$ cat src/rtl/multicycle_ctrl.sv
// multicycle_ctrl: Moore control FSM for the multicycle MIPS datapath.
// Each instruction goes through fetch, decode and execute, plus memory and
// writeback where the instruction needs them. The FSM drives every datapath
// mux select and write enable. Overflow on add, sub or addi traps to the
// exception vector.
module multicycle_ctrl #(
    parameter int MEM_WAIT = 2
) (
    input  logic       clk,
    input  logic       reset,
    input  logic [5:0] opcode,
    input  logic [5:0] funct,
    input  logic       zero,
    input  logic       overflow,
    output logic       pc_write,
    output logic       pc_write_cond,
    output logic [1:0] pc_source,
    output logic       i_or_d,
    output logic       mem_wr,
    output logic       ir_write,
    output logic       mdr_write,
    output logic       a_write,
    output logic       b_write,
    output logic       alu_out_write,
    output logic       mux_a_control,
    output logic [1:0] mux_b_control,
    output logic [2:0] alu_op,
    output logic       reg_write,
    output logic       reg_dst,
    output logic       mem_to_reg,
    output logic       epc_write,
    output logic       illegal,
    output logic [3:0] state_out
);

    localparam int CW = (MEM_WAIT > 1) ? $clog2(MEM_WAIT) : 1;

    typedef enum logic [3:0] {
        S_RESET  = 4'd0,
        S_FETCH  = 4'd1,
        S_DECODE = 4'd2,
        S_EXEC_R = 4'd3,
        S_R_WB   = 4'd4,
        S_EXEC_I = 4'd5,
        S_I_WB   = 4'd6,
        S_ADDR   = 4'd7,
        S_MEM_RD = 4'd8,
        S_MEM_WB = 4'd9,
        S_MEM_WR = 4'd10,
        S_BRANCH = 4'd11,
        S_JUMP   = 4'd12,
        S_OVF    = 4'd13
    } state_t;

    localparam logic [2:0] ALU_ADD = 3'b001;
    localparam logic [2:0] ALU_SUB = 3'b010;
    localparam logic [2:0] ALU_AND = 3'b011;

    localparam logic [5:0] OP_RTYPE = 6'h00;
    localparam logic [5:0] OP_ADDI  = 6'h08;
    localparam logic [5:0] OP_LW    = 6'h23;
    localparam logic [5:0] OP_SW    = 6'h2B;
    localparam logic [5:0] OP_BEQ   = 6'h04;
    localparam logic [5:0] OP_J     = 6'h02;

    localparam logic [5:0] FN_ADD = 6'h20;
    localparam logic [5:0] FN_SUB = 6'h22;
    localparam logic [5:0] FN_AND = 6'h24;

    state_t        state, state_next;
    logic [CW-1:0] cnt, cnt_next;
    logic          wait_last;
    logic          fn_addsub;

    // The branch decision (zero) is taken in the datapath through pc_write_cond.
    logic unused_zero;
    assign unused_zero = zero;

    assign wait_last = (cnt == CW'(MEM_WAIT - 1));
    assign fn_addsub = (funct == FN_ADD) || (funct == FN_SUB);

    // State register and memory-wait counter with synchronous reset.
    always_ff @(posedge clk) begin
        // NOTE: sequential state uses non-blocking assignments only, so every
        // flop samples the values from before the edge.
        if (reset) begin
            state <= S_RESET;
            cnt   <= '0;
        end else begin
            state <= state_next;
            cnt   <= cnt_next;
        end
    end

    // Next-state logic and Moore decode of the datapath controls.
    always_comb begin
        // NOTE: every output gets a default before the case statement, so no
        // path through this block can leave a latch behind.
        state_next    = state;
        cnt_next      = '0;
        pc_write      = 1'b0;
        pc_write_cond = 1'b0;
        pc_source     = 2'b00;
        i_or_d        = 1'b0;
        mem_wr        = 1'b0;
        ir_write      = 1'b0;
        mdr_write     = 1'b0;
        a_write       = 1'b0;
        b_write       = 1'b0;
        alu_out_write = 1'b0;
        mux_a_control = 1'b0;
        mux_b_control = 2'b00;
        alu_op        = 3'b000;
        reg_write     = 1'b0;
        reg_dst       = 1'b0;
        mem_to_reg    = 1'b0;
        epc_write     = 1'b0;
        illegal       = 1'b0;
        state_out     = state;

        case (state)
            S_RESET: state_next = S_FETCH;
            S_FETCH: begin
                mux_b_control = 2'b01;
                alu_op        = ALU_ADD;
                if (wait_last) begin
                    ir_write   = 1'b1;
                    pc_write   = 1'b1;
                    state_next = S_DECODE;
                end else begin
                    cnt_next = cnt + CW'(1);
                end
            end
            S_DECODE: begin
                a_write       = 1'b1;
                b_write       = 1'b1;
                mux_b_control = 2'b11;
                alu_op        = ALU_ADD;
                alu_out_write = 1'b1;
                case (opcode)
                    OP_RTYPE: begin
                        if (fn_addsub || funct == FN_AND) begin
                            state_next = S_EXEC_R;
                        end else begin
                            illegal    = 1'b1;
                            state_next = S_FETCH;
                        end
                    end
                    OP_ADDI:      state_next = S_EXEC_I;
                    OP_LW, OP_SW: state_next = S_ADDR;
                    OP_BEQ:       state_next = S_BRANCH;
                    OP_J:         state_next = S_JUMP;
                    default: begin
                        illegal    = 1'b1;
                        state_next = S_FETCH;
                    end
                endcase
            end
            S_EXEC_R: begin
                mux_a_control = 1'b1;
                alu_out_write = 1'b1;
                case (funct)
                    FN_SUB:  alu_op = ALU_SUB;
                    FN_AND:  alu_op = ALU_AND;
                    default: alu_op = ALU_ADD;
                endcase
                state_next = (overflow && fn_addsub) ? S_OVF : S_R_WB;
            end
            S_R_WB: begin
                reg_write  = 1'b1;
                reg_dst    = 1'b1;
                state_next = S_FETCH;
            end
            S_EXEC_I: begin
                mux_a_control = 1'b1;
                mux_b_control = 2'b10;
                alu_op        = ALU_ADD;
                alu_out_write = 1'b1;
                state_next    = overflow ? S_OVF : S_I_WB;
            end
            S_I_WB: begin
                reg_write  = 1'b1;
                state_next = S_FETCH;
            end
            S_ADDR: begin
                mux_a_control = 1'b1;
                mux_b_control = 2'b10;
                alu_op        = ALU_ADD;
                alu_out_write = 1'b1;
                state_next    = (opcode == OP_LW) ? S_MEM_RD : S_MEM_WR;
            end
            S_MEM_RD: begin
                i_or_d = 1'b1;
                if (wait_last) begin
                    mdr_write  = 1'b1;
                    state_next = S_MEM_WB;
                end else begin
                    cnt_next = cnt + CW'(1);
                end
            end
            S_MEM_WB: begin
                reg_write  = 1'b1;
                mem_to_reg = 1'b1;
                state_next = S_FETCH;
            end
            S_MEM_WR: begin
                i_or_d     = 1'b1;
                mem_wr     = 1'b1;
                state_next = S_FETCH;
            end
            S_BRANCH: begin
                mux_a_control = 1'b1;
                alu_op        = ALU_SUB;
                pc_write_cond = 1'b1;
                pc_source     = 2'b01;
                state_next    = S_FETCH;
            end
            S_JUMP: begin
                pc_write   = 1'b1;
                pc_source  = 2'b10;
                state_next = S_FETCH;
            end
            S_OVF: begin
                epc_write  = 1'b1;
                pc_write   = 1'b1;
                pc_source  = 2'b11;
                state_next = S_FETCH;
            end
            default: state_next = S_RESET;
        endcase

        // While reset is high, hold every output low. This also stops a
        // pending write in the cycle that reset aborts.
        if (reset) begin
            pc_write      = 1'b0;
            pc_write_cond = 1'b0;
            pc_source     = 2'b00;
            i_or_d        = 1'b0;
            mem_wr        = 1'b0;
            ir_write      = 1'b0;
            mdr_write     = 1'b0;
            a_write       = 1'b0;
            b_write       = 1'b0;
            alu_out_write = 1'b0;
            mux_a_control = 1'b0;
            mux_b_control = 2'b00;
            alu_op        = 3'b000;
            reg_write     = 1'b0;
            reg_dst       = 1'b0;
            mem_to_reg    = 1'b0;
            epc_write     = 1'b0;
            illegal       = 1'b0;
            state_out     = 4'd0;
        end
    end

endmodule

$ cat config.mk
export PLATFORM = ihp-sg13g2
export DESIGN_NAME = multicycle_ctrl
export DESIGN_NICKNAME = d
export VERILOG_FILES = /design/src/rtl/multicycle_ctrl.sv
export SDC_FILE = /design/constraint.sdc
export NUM_CORES = 1
export LEC_CHECK = 0
export ABC_AREA = 1
export BUFFER_PORTS_ARGS = -buffer_cell sg13g2_buf_2
export CAP_MARGIN = 20
export CELL_PAD_IN_SITES_DETAIL_PLACEMENT = 0
export CELL_PAD_IN_SITES_GLOBAL_PLACEMENT = 1
export CORE_AREA = 20 20 83 86
export CTS_CLUSTER_SIZE = 6
export DETAILED_ROUTE_END_ITERATION = 10
export DIE_AREA = 0 0 103 106
export PLACE_DENSITY = 0.81
export SYNTH_ARGS = -nofsm -noshare
export SYNTH_HDL_FRONTEND = slang
export SYNTH_SLANG_ARGS = --single-unit
$ cat constraint.sdc
create_clock -name clk -period 2.5 [get_ports clk]
set_clock_uncertainty 0.15 [all_clocks]
set_input_delay 0.375 -clock clk [delete_from_list [all_inputs] [get_ports clk]]
set_output_delay 0.375 -clock clk [all_outputs]
set_load 0.01 [all_outputs]
# Word-level counts from Yosys, hierarchy flattened
# Cells that the tools add are included.
word_totals:
  reg_bits: 5
  elab_cells: 92
classes:
  n_addsub: 1
  eq_ne: 23
  muxes: 47
  bitwise: 1
  reduce_logical: 18
op_table:
  columns: ["cell", "count"]
  rows:
  - ["$eq A6 B6 Y1 const B", 5]
  - ["$mux W1", 29]
  - ["$pmux W4 S7", 1]
  - ["$eq A4 B4 Y1 const B", 6]
  - ["$mux W4", 5]
  - ["$pmux W4 S5", 1]
  - ["$pmux W2 S3", 3]
  - ["$eq A4 B3 Y1 const B", 4]
  - ["$reduce_or A4 Y1", 3]
  - ["$reduce_or A2 Y1", 5]
  - ["$eq A4 B2 Y1 const B", 2]
  - ["$mux W2", 4]
  - ["$reduce_or A8 Y1", 1]
  - ["$eq A6 B2 Y1 const B", 1]
  - ["$eq A6 B3 Y1 const B", 1]
  - ["$eq A6 B4 Y1 const B", 1]
  - ["$logic_not A6 Y1", 1]
  - ["$reduce_or A3 Y1", 2]
  - ["$reduce_or A5 Y1", 1]
  - ["$eq A4 B1 Y1 const B", 1]
  - ["$logic_not A4 Y1", 1]
  - ["$ne A2 B2 Y1 const B", 2]
  - ["$pmux W1 S2", 2]
  - ["$pmux W2 S2", 1]
  - ["other kinds (6)", 7]

# Depth between registers and ports, before layout
# Gate-level depths: netlist of the first run.
logic_depth:
  word_depth: 7
  depth_mapped: 8

# Worst setup path after synthesis of the first run
# No wires, ideal clock.
synth_path:
  path_kind: "input port to output port"
  from: "input port reset"
  to: "output port pc_source[0]"
  arrival_time_ns: 0.979
  required_time_ns: 1.975
  slack_ns: 0.996
  cell_stages: 6
  n_path_buf: 1
  path_cell_list: "buf_8 -> nor2_2 -> nor2b_1 -> inv_1 -> nor2_1 -> or2_1"
synth_via:
  elab_chain_cells: 1
synth_lines:
  columns: ["item", "line", "source"]
  rows:
  - ["start: declaration", "10", "input logic reset,"]
  - ["$mux W2", "234", "if (reset) begin"]
  - ["end: declaration", "17", "output logic [1:0] pc_source,"]
# No other way between the ends.

# Worst setup path after layout of the first run
layout_path:
  from: "register state[1]"
  to: "output port illegal"
layout_via:
  elab_chain_cells: 3
layout_lines:
  columns: ["item", "line", "source"]
  rows:
  - ["start: declaration", "70", "state_t state, state_next;"]
  - ["start signal: assignment", "90", "state <= state_next;"]
  - ["$eq A4 B2 Y1", "121", "case (state)"]
  - ["$mux W1", "121", null]
  - ["$mux W1", "234", null]
  - ["end: declaration", "32", "output logic illegal,"]
# No other way between the ends.

==> flow_summary.yaml, run 1 <==
power_and_ir_drop:
  power.leakage_nw: 136
  power_density_nw_per_um2: 158
  peakVddDrop_mv: 1.18
global_routing:
  grt_pass1_wl_mm: 5.10
  grt_max_degree: 8
  gr-total-overflow: 0
  antenna_found_initial: 0
  grt_pass1_vias: 886
  gr-usage-all-layers_pct: 4.18
cts:
  clk_path_buf_depth: 2
  postCtsHoldBufs: 0
  cts.clk_slew.worst_paths_ns: 0.04
  cts-root-buf: "buf_2"
  ctsHtreeMaxLevel: 1
  cts_resized: 0
  postCtsSetupRepairBufs: 0
  numCtsBuffers: 3
  cts_sinks: 5
  cts_tree: "built"
  insertion_delay_ns: 0.15
min_path:
  min-delay-start: "cnt"
  hold_depth: 3
  min_to: "cnt"
  hold_class: "register to register"
route:
  route.vias.total: 847
  ant_nets: 0
  drc_errors: 0
  drt-initial-drc-count: 43
  post_drt_wl_per_cell_um: 19.1
  wl_mm: 3.28
  dr.pass1.iters: 4
  vias_per_cell: 4.92
die:
  taps: 0
  io_pins: 42
  rows: 16
  die_h_um: 106
  core_um2: 3770
  start_util_pct: 33.1
  die_width_um: 103
  dieArea_um2: 10900
setup_path:
  crit_buf_inv: 2
  cp_top_family: "simple AND/OR/NAND/NOR gates"
  worstSetupEndpointType: "output port"
  worstPathRequired_ns: 1.98
  cp.arrival_ns: 1.12
  critPathKind: "register to output port"
  max_stage_delay_ns: 0.28
  reg2reg_from: "state[1]"
  startpoint_type: "register"
  path_common_cell: "nand2_2"
  cp_slowest_cell: "dfrbpq_1"
  rr_worst_depth: 7
  crit_chain: "nand2_2, nor3_2, nand2_2, inv_2, nand2_2, nor3_2, buf_2"
  rr_endpoint: "state[0]"
  worstPathMaxFanout: 7
  reg2reg_slack_ns: 1.36
synth:
  ys_top_cells_by_area: "dfrbpq_1, nor2_1, nand2_1"
  synth.avg_cell_area_um2: 9.83
  ys_ff_latch: 5
  synthFlopType: "dfrbpq_1"
  synth.top_cell.area_share_pct: 19.6
  yosysUniqueCellTypes: 23
  syn-cell-area_um2: 1250
  yosysSeqAreaShare_pct: 19.6
  synthCells: 127
  synth_warnings: 1
  synth_top_area_cell: "dfrbpq_1"
sta:
  max_slew_margin_pct: 92.7
  hold_violations: 0
  clock.fmax_mhz: 607
  setup_slack_ns: 0.852
  slew_violations: 0
  tns_ns: 0
  rsz0062_at_grt: "no"
  fin_crit_ns: 1.65
  drv_fanout: 0
  setup_viol: 0
  tightest_slew_ns: 0.183
  whs_ns: 0.196
  finalCritPeriodShare_pct: 65.9
placement:
  io_buffer_count: 39
  place_congestion: 0.519
  dp_hpwl_mm: 2.94
  dp_slack_ns: 0.880
layout:
  layout_commonest_cell: "buf_2"
  drive_above_1_share_pct: 33.7
  final_cell_mix: "buf_2, nor2_1, nand2_1"
  areaGrowthSynthToFinish_pct: 30.8
  nets: 189
  n_antenna_cell: 0
run:
  cap_violations: 0
outcome:
  status: "completed"
[worst reg2reg max path, stage by stage (launching register included)]
cell	delay (ns)
dfrbpq_1	0.25
inv_2	0.06
nand2_1	0.11
a21oi_1	0.12
nand2_1	0.07
nor2_1	0.10
nor3_1	0.07
nor2_1	0.07
[state kept, by name (all words and copies together) (netlist names)]
signal  cells
state       4
cnt         1
[cell families (layout without fill, tap and decap cells)]
| group | after synthesis | in the layout | share of synthesized area [%] |
|---|---|---|---|
| AOI/OAI and AO/OA | 11 | 11 | 7.99 |
| buffers and inverters | 22 | 63 | 12.6 |
| DFF | 5 | 5 | 19.6 |
| other | 2 | 6 | 1.16 |
| and+or+nand+nor | 87 | 87 | 58.6 |
[per-stage QoR]
| stage | cells | cell area, µm² | util, % | power (mW) |
|---|---|---|---|---|
| 6_report | 172 | 1630 | 43.3 | 0.257 |
| 5_1_grt | 172 | 1630 | 43.3 | 0.274 |
| 4_1_cts | 172 | 1630 | 43.3 | 0.260 |
| 3_5_place_dp | 168 | 1600 | 42.4 | 0.213 |
| 3_3_place_gp | 168 | 1600 | 42.4 | 0.212 |
| 2_1_floorplan | 131 | 1280 | - | 0.181 |
[per-layer routing]
metal   GRT usage [%]  wire length [µm]  vias to the layer above
Metal5              0                 0                        -
Metal3           6.42              1430                        2
Metal2           11.0              1830                      366
Metal1              -                 -                      479
Metal4              0                13                        0
[power breakdown]
| group | switching, mW | total [mW] | internal (mW) |
|---|---|---|---|
| Combinational | 0.0500 | 0.0832 | 0.0332 |
| Clock | 0.0215 | 0.0463 | 0.0247 |
| Sequential | 0.00874 | 0.128 | 0.119 |
| Total | 0.0802 | 0.257 | 0.177 |
[final cells by class]
type / instances / area [µm²]
Clock buffer: 3 / 27.2
Clock inverter: 1 / 5.44
Fill cell: 268 / 2140
Inverter: 19 / 120
Multi-Input combinational cell: 98 / 831
Sequential cell: 5 / 245
Tie cell: 6 / 43.5
Timing Repair Buffer: 40 / 361
[synthesized netlist by cell type, types with 2 or more instances]
cell and number:
nand2_2 4, nand3_1 10, inv_1 14, nor3_1 3
o21ai_1 2, nor2b_1 2, nor2_1 29, nor2_2 4
inv_4 2, nand2_1 25, buf_1 2, inv_2 3
dfrbpq_1 5, or2_1 3, nor3_2 3, a21oi_1 9
[worst max path at each step]
stage | start | slack [ns] | endpoint | cells after the start
finish | state[1] | 0.85 | illegal | 7
CTS | state[1] | 0.85 | illegal | 7
detailed placement | reset | 0.88 | illegal | 8
global route | state[1] | 0.77 | illegal | 7
floorplan | reset | 1.0 | pc_source[0] | 6
global placement | reset | 0.89 | illegal | 8
Power figures use the tool's default switching activity.
==> inputs of run 2 (changes only) <==
ABC_AREA = 0   (was 1)
CORE_AREA = unset   (was 20 20 83 86)
CORE_MARGIN = 20   (was unset)
CORE_UTILIZATION = 31   (was unset)
DIE_AREA = unset   (was 0 0 103 106)
PLACE_DENSITY = 0.76   (was 0.81)
clock period = 1.4 ns   (was 2.5 ns; I/O delays follow)
==> flow_summary.yaml, run 2 <==
global_routing:
  gr-max-usage-layer: "Metal2"
  grt_pass1_vias: 965
  gr-usage-all-layers_pct: 4.83
  use_metal4_pct: 0.173
  grt_pass1_wl_mm: 6.03
  antenna_found_initial: 0
  grt_use_metal3_pct: 7.12
  grt_max_degree: 9
  gr-total-overflow: 0
  grt_util_metal2_pct: 12.8
cts:
  ctsHtreeMaxLevel: 1
  insertion_delay_ns: 0.15
  cts-root-buf: "buf_2"
  cts_sinks: 5
  cts_tree: "built"
  numCtsBuffers: 3
  clk_path_buf_depth: 2
  cts.clk_slew.worst_paths_ns: 0.04
route:
  wl_mm: 3.99
  post_drt_wl_per_cell_um: 22.9
  drc_errors: 0
  drt-initial-drc-count: 51
  dr.pass1.iters: 4
  route.vias.total: 976
  ant_nets: 0
  vias_per_cell: 5.61
synth:
  ys_top_cells_by_area: "dfrbpq_1, nor2_1, nor3_1"
  ys_ff_latch: 5
  synth_warnings: 1
  synthFlopType: "dfrbpq_1"
  yosysSeqAreaShare_pct: 17.3
  synthMostInstantiatedCell: "nor2_1"
  synth.avg_cell_area_um2: 11.9
  synthCells: 119
  synth.top_cell.area_share_pct: 17.3
  yosysUniqueCellTypes: 32
  synth_top_area_cell: "dfrbpq_1"
  synth_common_cells: "nor2_1, nor3_1, a21oi_1, nand2b_1"
  syn-cell-area_um2: 1420
placement:
  placed_area_um2: 1760
  io_buffer_count: 39
  dp_hpwl_mm: 3.36
  place_congestion: 0.545
sta:
  whs_ns: 0.183
  drv_fanout: 0
  setup_viol: 0
  max_slew_margin_pct: 91.9
  tightest_slew_ns: 0.203
  fin_crit_ns: 1.33
  clock.fmax_mhz: 751
  tns_ns: 0
  finalCritPeriodShare_pct: 95.1
  hold_violations: 0
  rsz0062_at_grt: "yes"
  slew_violations: 0
die:
  die_width_um: 108
  io_pins: 42
  rows: 17
  start_util_pct: 32.8
  core_um2: 4320
  taps: 0
  dieArea_um2: 11600
  die_h_um: 108
layout:
  utilization_pct: 42.6
  areaGrowthSynthToFinish_pct: 30.0
  layout_commonest_cell: "buf_2"
  drive_above_1_share_pct: 33.9
  nets: 191
  largest_reg_flops: 4
  fill_cells: 296
  largest-register: "state"
  final_area_um2: 1840
  n_antenna_cell: 0
  final_cell_mix: "buf_2, buf_1, nor2_1"
  largestRegisters: "state (4), cnt (1)"
run:
  cap_violations: 0
power_and_ir_drop:
  comb_power_share_pct: 60.2
  power_density_nw_per_um2: 533
  switching_power_uw: 411
  peakVddDrop_mv: 4.67
  power_frac_clock_pct: 8.5
  sequentialPowerShare_pct: 31.3
  power.total_uw: 981
  power.leakage_nw: 160
  p_int_uw: 571
  switching_share_pct: 41.8
min_path:
  hold_class: "input port to register"
setup_path:
  cp.arrival_ns: 0.97
  worstPathMaxFanout: 8
  critPathKind: "register to output port"
  startpoint_type: "register"
  worstPathRequired_ns: 1.04
  worstSetupEndpointType: "output port"
outcome:
  status: "completed"
## run 2: cells by family after synthesis
logic type | after synthesis | synth area share (%)
simple gates | 70 | 48.5
compound gates | 19 | 15.0
buf+inv | 19 | 14.1
flops | 5 | 17.3
xor+xnor | 4 | 4.10
other cells | 2 | 1.03
## run 2: final timing paths
check,startpoint,end,slack [ns],depth (start not counted)
setup / recovery,state[2],alu_op[0],0.07,4
hold / removal,opcode[4],state[1],0.18,3
setup reg to reg,state[2],state[0],0.15,5
hold reg to reg,cnt,state[0],0.24,2
## run 2: layer usage
metal / vias to the layer above / part of all wire, % / routed length, µm
Metal4: 0 / 4.3 / 173
Metal2: 428 / 55 / 2200
Metal3: 35 / 40 / 1610
Metal5: - / 0 / 0
Metal1: 513 / - / -
## run 2: power by group through the flow
stage / combinational (mW) / sequential, mW / clock, mW
after floorplan: 0.437 / 0.283 / 0
after global placement: 0.537 / 0.309 / 0
after detailed placement: 0.548 / 0.308 / 0
after CTS: 0.550 / 0.308 / 0.0866
after global routing: 0.648 / 0.312 / 0.0930
final: 0.590 / 0.307 / 0.0835
## run 2: area by class of cell
cell class,count,area (µm²),area share [%]
clock inverter,1,5.44,0.296
multi-input combinational,93,967,52.6
timing repair buffer,57,497,27.0
clock buffer,3,27.2,1.48
sequential,5,247,13.4
tie,6,43.5,2.37
inverter,9,52.6,2.86
## run 2: worst max-delay path: stages, from the launching register on
cell and delay, ns:
dfrbpq_1 0.20, buf_2 0.12, nand2b_1 0.18, a221oi_1 0.20
buf_2 0.12
## run 2: repair_timing
item                       CTS  global route
hold buffers                 0             0
setup endpoints to repair    1             5
hold endpoints to repair     0             0
setup buffers                0             4
gates resized for setup      1             5
## run 2: metrics by stage
stage | setup slack (ns) | cells
floorplan | 0.240 | 123
global placement | 0.180 | 166
detailed placement | 0.162 | 166
CTS | 0.0461 | 170
global route | -0.00735 | 174
finish | 0.0680 | 174
==> inputs of run 3 (changes only) <==
CORE_UTILIZATION = 32   (was 31)
CTS_BUF_LIST = sg13g2_buf_4 sg13g2_buf_8   (was unset)
PLACE_DENSITY = 0.78   (was 0.76)
==> flow_summary.yaml, run 3 (synthesis gave the netlist of run 2 again) <==
run:
  cap_violations: 0
placement:
  dp_slack_ns: 0.145
  dp_hpwl_mm: 3.28
  place_congestion: 0.513
  dp_cells: 164
  io_buffer_count: 39
setup_path:
  cp_slowest_cell: "dfrbpq_2"
  crit_buf_inv: 3
  max_stage_delay_ns: 0.22
  cp.arrival_ns: 0.97
  worstPathRequired_ns: 1.04
  cp_top_family: "buffers and inverters"
  critPathKind: "register to output port"
  worstSetupEndpointType: "output port"
  crit_chain: "buf_2, nand2b_1, buf_1, nor3_1, buf_2"
  startpoint_type: "register"
  path_common_cell: "buf_2"
  worstPathMaxFanout: 6
global_routing:
  gr-total-overflow: 0
  antenna_found_initial: 0
  grt_pass1_vias: 993
  grt_pass1_wl_mm: 6.03
  grt_max_degree: 9
  gr-usage-all-layers_pct: 4.71
sta:
  clock.fmax_mhz: 750
  finalCritPeriodShare_pct: 95.2
  max_slew_margin_pct: 93.1
  tns_ns: 0
  slew_violations: 0
  rsz0062_at_grt: "no"
  drv_fanout: 0
  tightest_slew_ns: 0.174
  setup_viol: 0
  setup_slack_ns: 0.0672
  hold_violations: 0
  fin_crit_ns: 1.33
die:
  die_width_um: 107
  start_util_pct: 35.3
  core_um2: 4010
  die_h_um: 107
  rows: 16
  taps: 0
  io_pins: 42
  dieArea_um2: 11300
layout:
  nets: 185
  fin_cells: 168
  largest-register: "state"
  regArea_um2: 249
  final_cell_mix: "buf_2, nor2_1, nor3_1"
  largest_reg_flops: 4
  layout_commonest_cell: "buf_2"
  fill_cells: 267
  drive_above_1_share_pct: 37.5
  multi_input_area_um2: 973
  n_antenna_cell: 0
  areaGrowthSynthToFinish_pct: 28.8
  largestRegisters: "state (4), cnt (1)"
power_and_ir_drop:
  peakVddDrop_mv: 2.91
  comb_power_share_pct: 57.7
  power_frac_clock_pct: 11.7
  power_density_nw_per_um2: 545
  sequentialPowerShare_pct: 30.6
  switching_share_pct: 40.0
  p_int_uw: 597
  switching_power_uw: 397
  power.leakage_nw: 142
cts:
  postCtsHoldBufs: 0
  ctsHtreeMaxLevel: 1
  cts_sinks: 5
  insertion_delay_ns: 0.16
  cts_tree: "built"
  clk_path_buf_depth: 2
  postCtsSetupRepairBufs: 0
  cts-root-buf: "buf_4"
  cts.clk_slew.worst_paths_ns: 0.03
  numCtsBuffers: 3
route:
  metal4WireLength_um: 68
  drt-initial-drc-count: 48
  wl_metal2_mm: 1.93
  post_drt_wl_per_cell_um: 22.8
  metal3_length_mm: 1.83
  drc_errors: 0
  wl_mm: 3.83
  vias_per_cell: 5.55
  route.vias.total: 933
  dr.pass1.iters: 4
  ant_nets: 0
min_path:
  hold_class: "input port to register"
outcome:
  status: "completed"
-- run 3: final cells by class --
cell class	count	share of cell area [%]
multi-input cells	93	53.3
repair buffers	51	25.0
flip-flops and latches	5	13.6
inverters	9	2.99
clock buffers	3	2.39
tie cells	6	2.39
clock inverters	1	0.299
-- run 3: power groups by stage --
stage	Clock [mW]	Combinational, mW	Sequential (mW)
global route	0.129	0.628	0.311
global placement	0	0.543	0.296
floorplan	0	0.437	0.283
finish	0.116	0.573	0.304
detailed placement	0	0.552	0.300
CTS	0.121	0.559	0.301
-- run 3: per-stage QoR --
stage | power [mW] | area, µm² | hold slack [ns] | utilization, %
3_5_place_dp | 0.852 | 1740 | 0.220 | 43.5
6_report | 0.994 | 1820 | 0.193 | 45.5
5_1_grt | 1.07 | 1820 | 0.203 | 45.5
3_3_place_gp | 0.839 | 1740 | 0.207 | 43.5
4_1_cts | 0.980 | 1800 | 0.195 | 45.0
2_1_floorplan | 0.719 | 1440 | 0.165 | -
-- run 3: final timing paths --
check                  from        end  slack, ns  cells past startpoint
setup / recovery   state[0]  alu_op[1]       0.07                      5
hold / removal    opcode[4]   state[1]       0.19                      3
hold reg to reg    state[3]   state[3]       0.23                      2
setup reg to reg   state[2]   state[0]       0.19                      5
-- run 3: what timing repair did --
| action | 4_1_cts | 5_1_grt |
|---|---|---|
| pin swaps | 0 | 1 |
| resized for setup | 3 | 7 |
| endpoints found under the setup margin | 3 | 4 |
-- run 3: per-layer routing --
layer   part of all wire, %  vias to the layer above  GRT usage, %
Metal1                    -                      503             -
Metal2                   50                      414          11.6
Metal3                   48                       16          7.74
Metal4                  1.8                        0             0
Metal5                    0                        -             0
-- run 3: tightest hold or removal path, delay by kind of cell --
kind / cells / cell delay, ns
AOI/OAI and AO/OA: 1 / 0.06
and+or+nand+nor: 1 / 0.11
buffers and inverters: 1 / 0.09
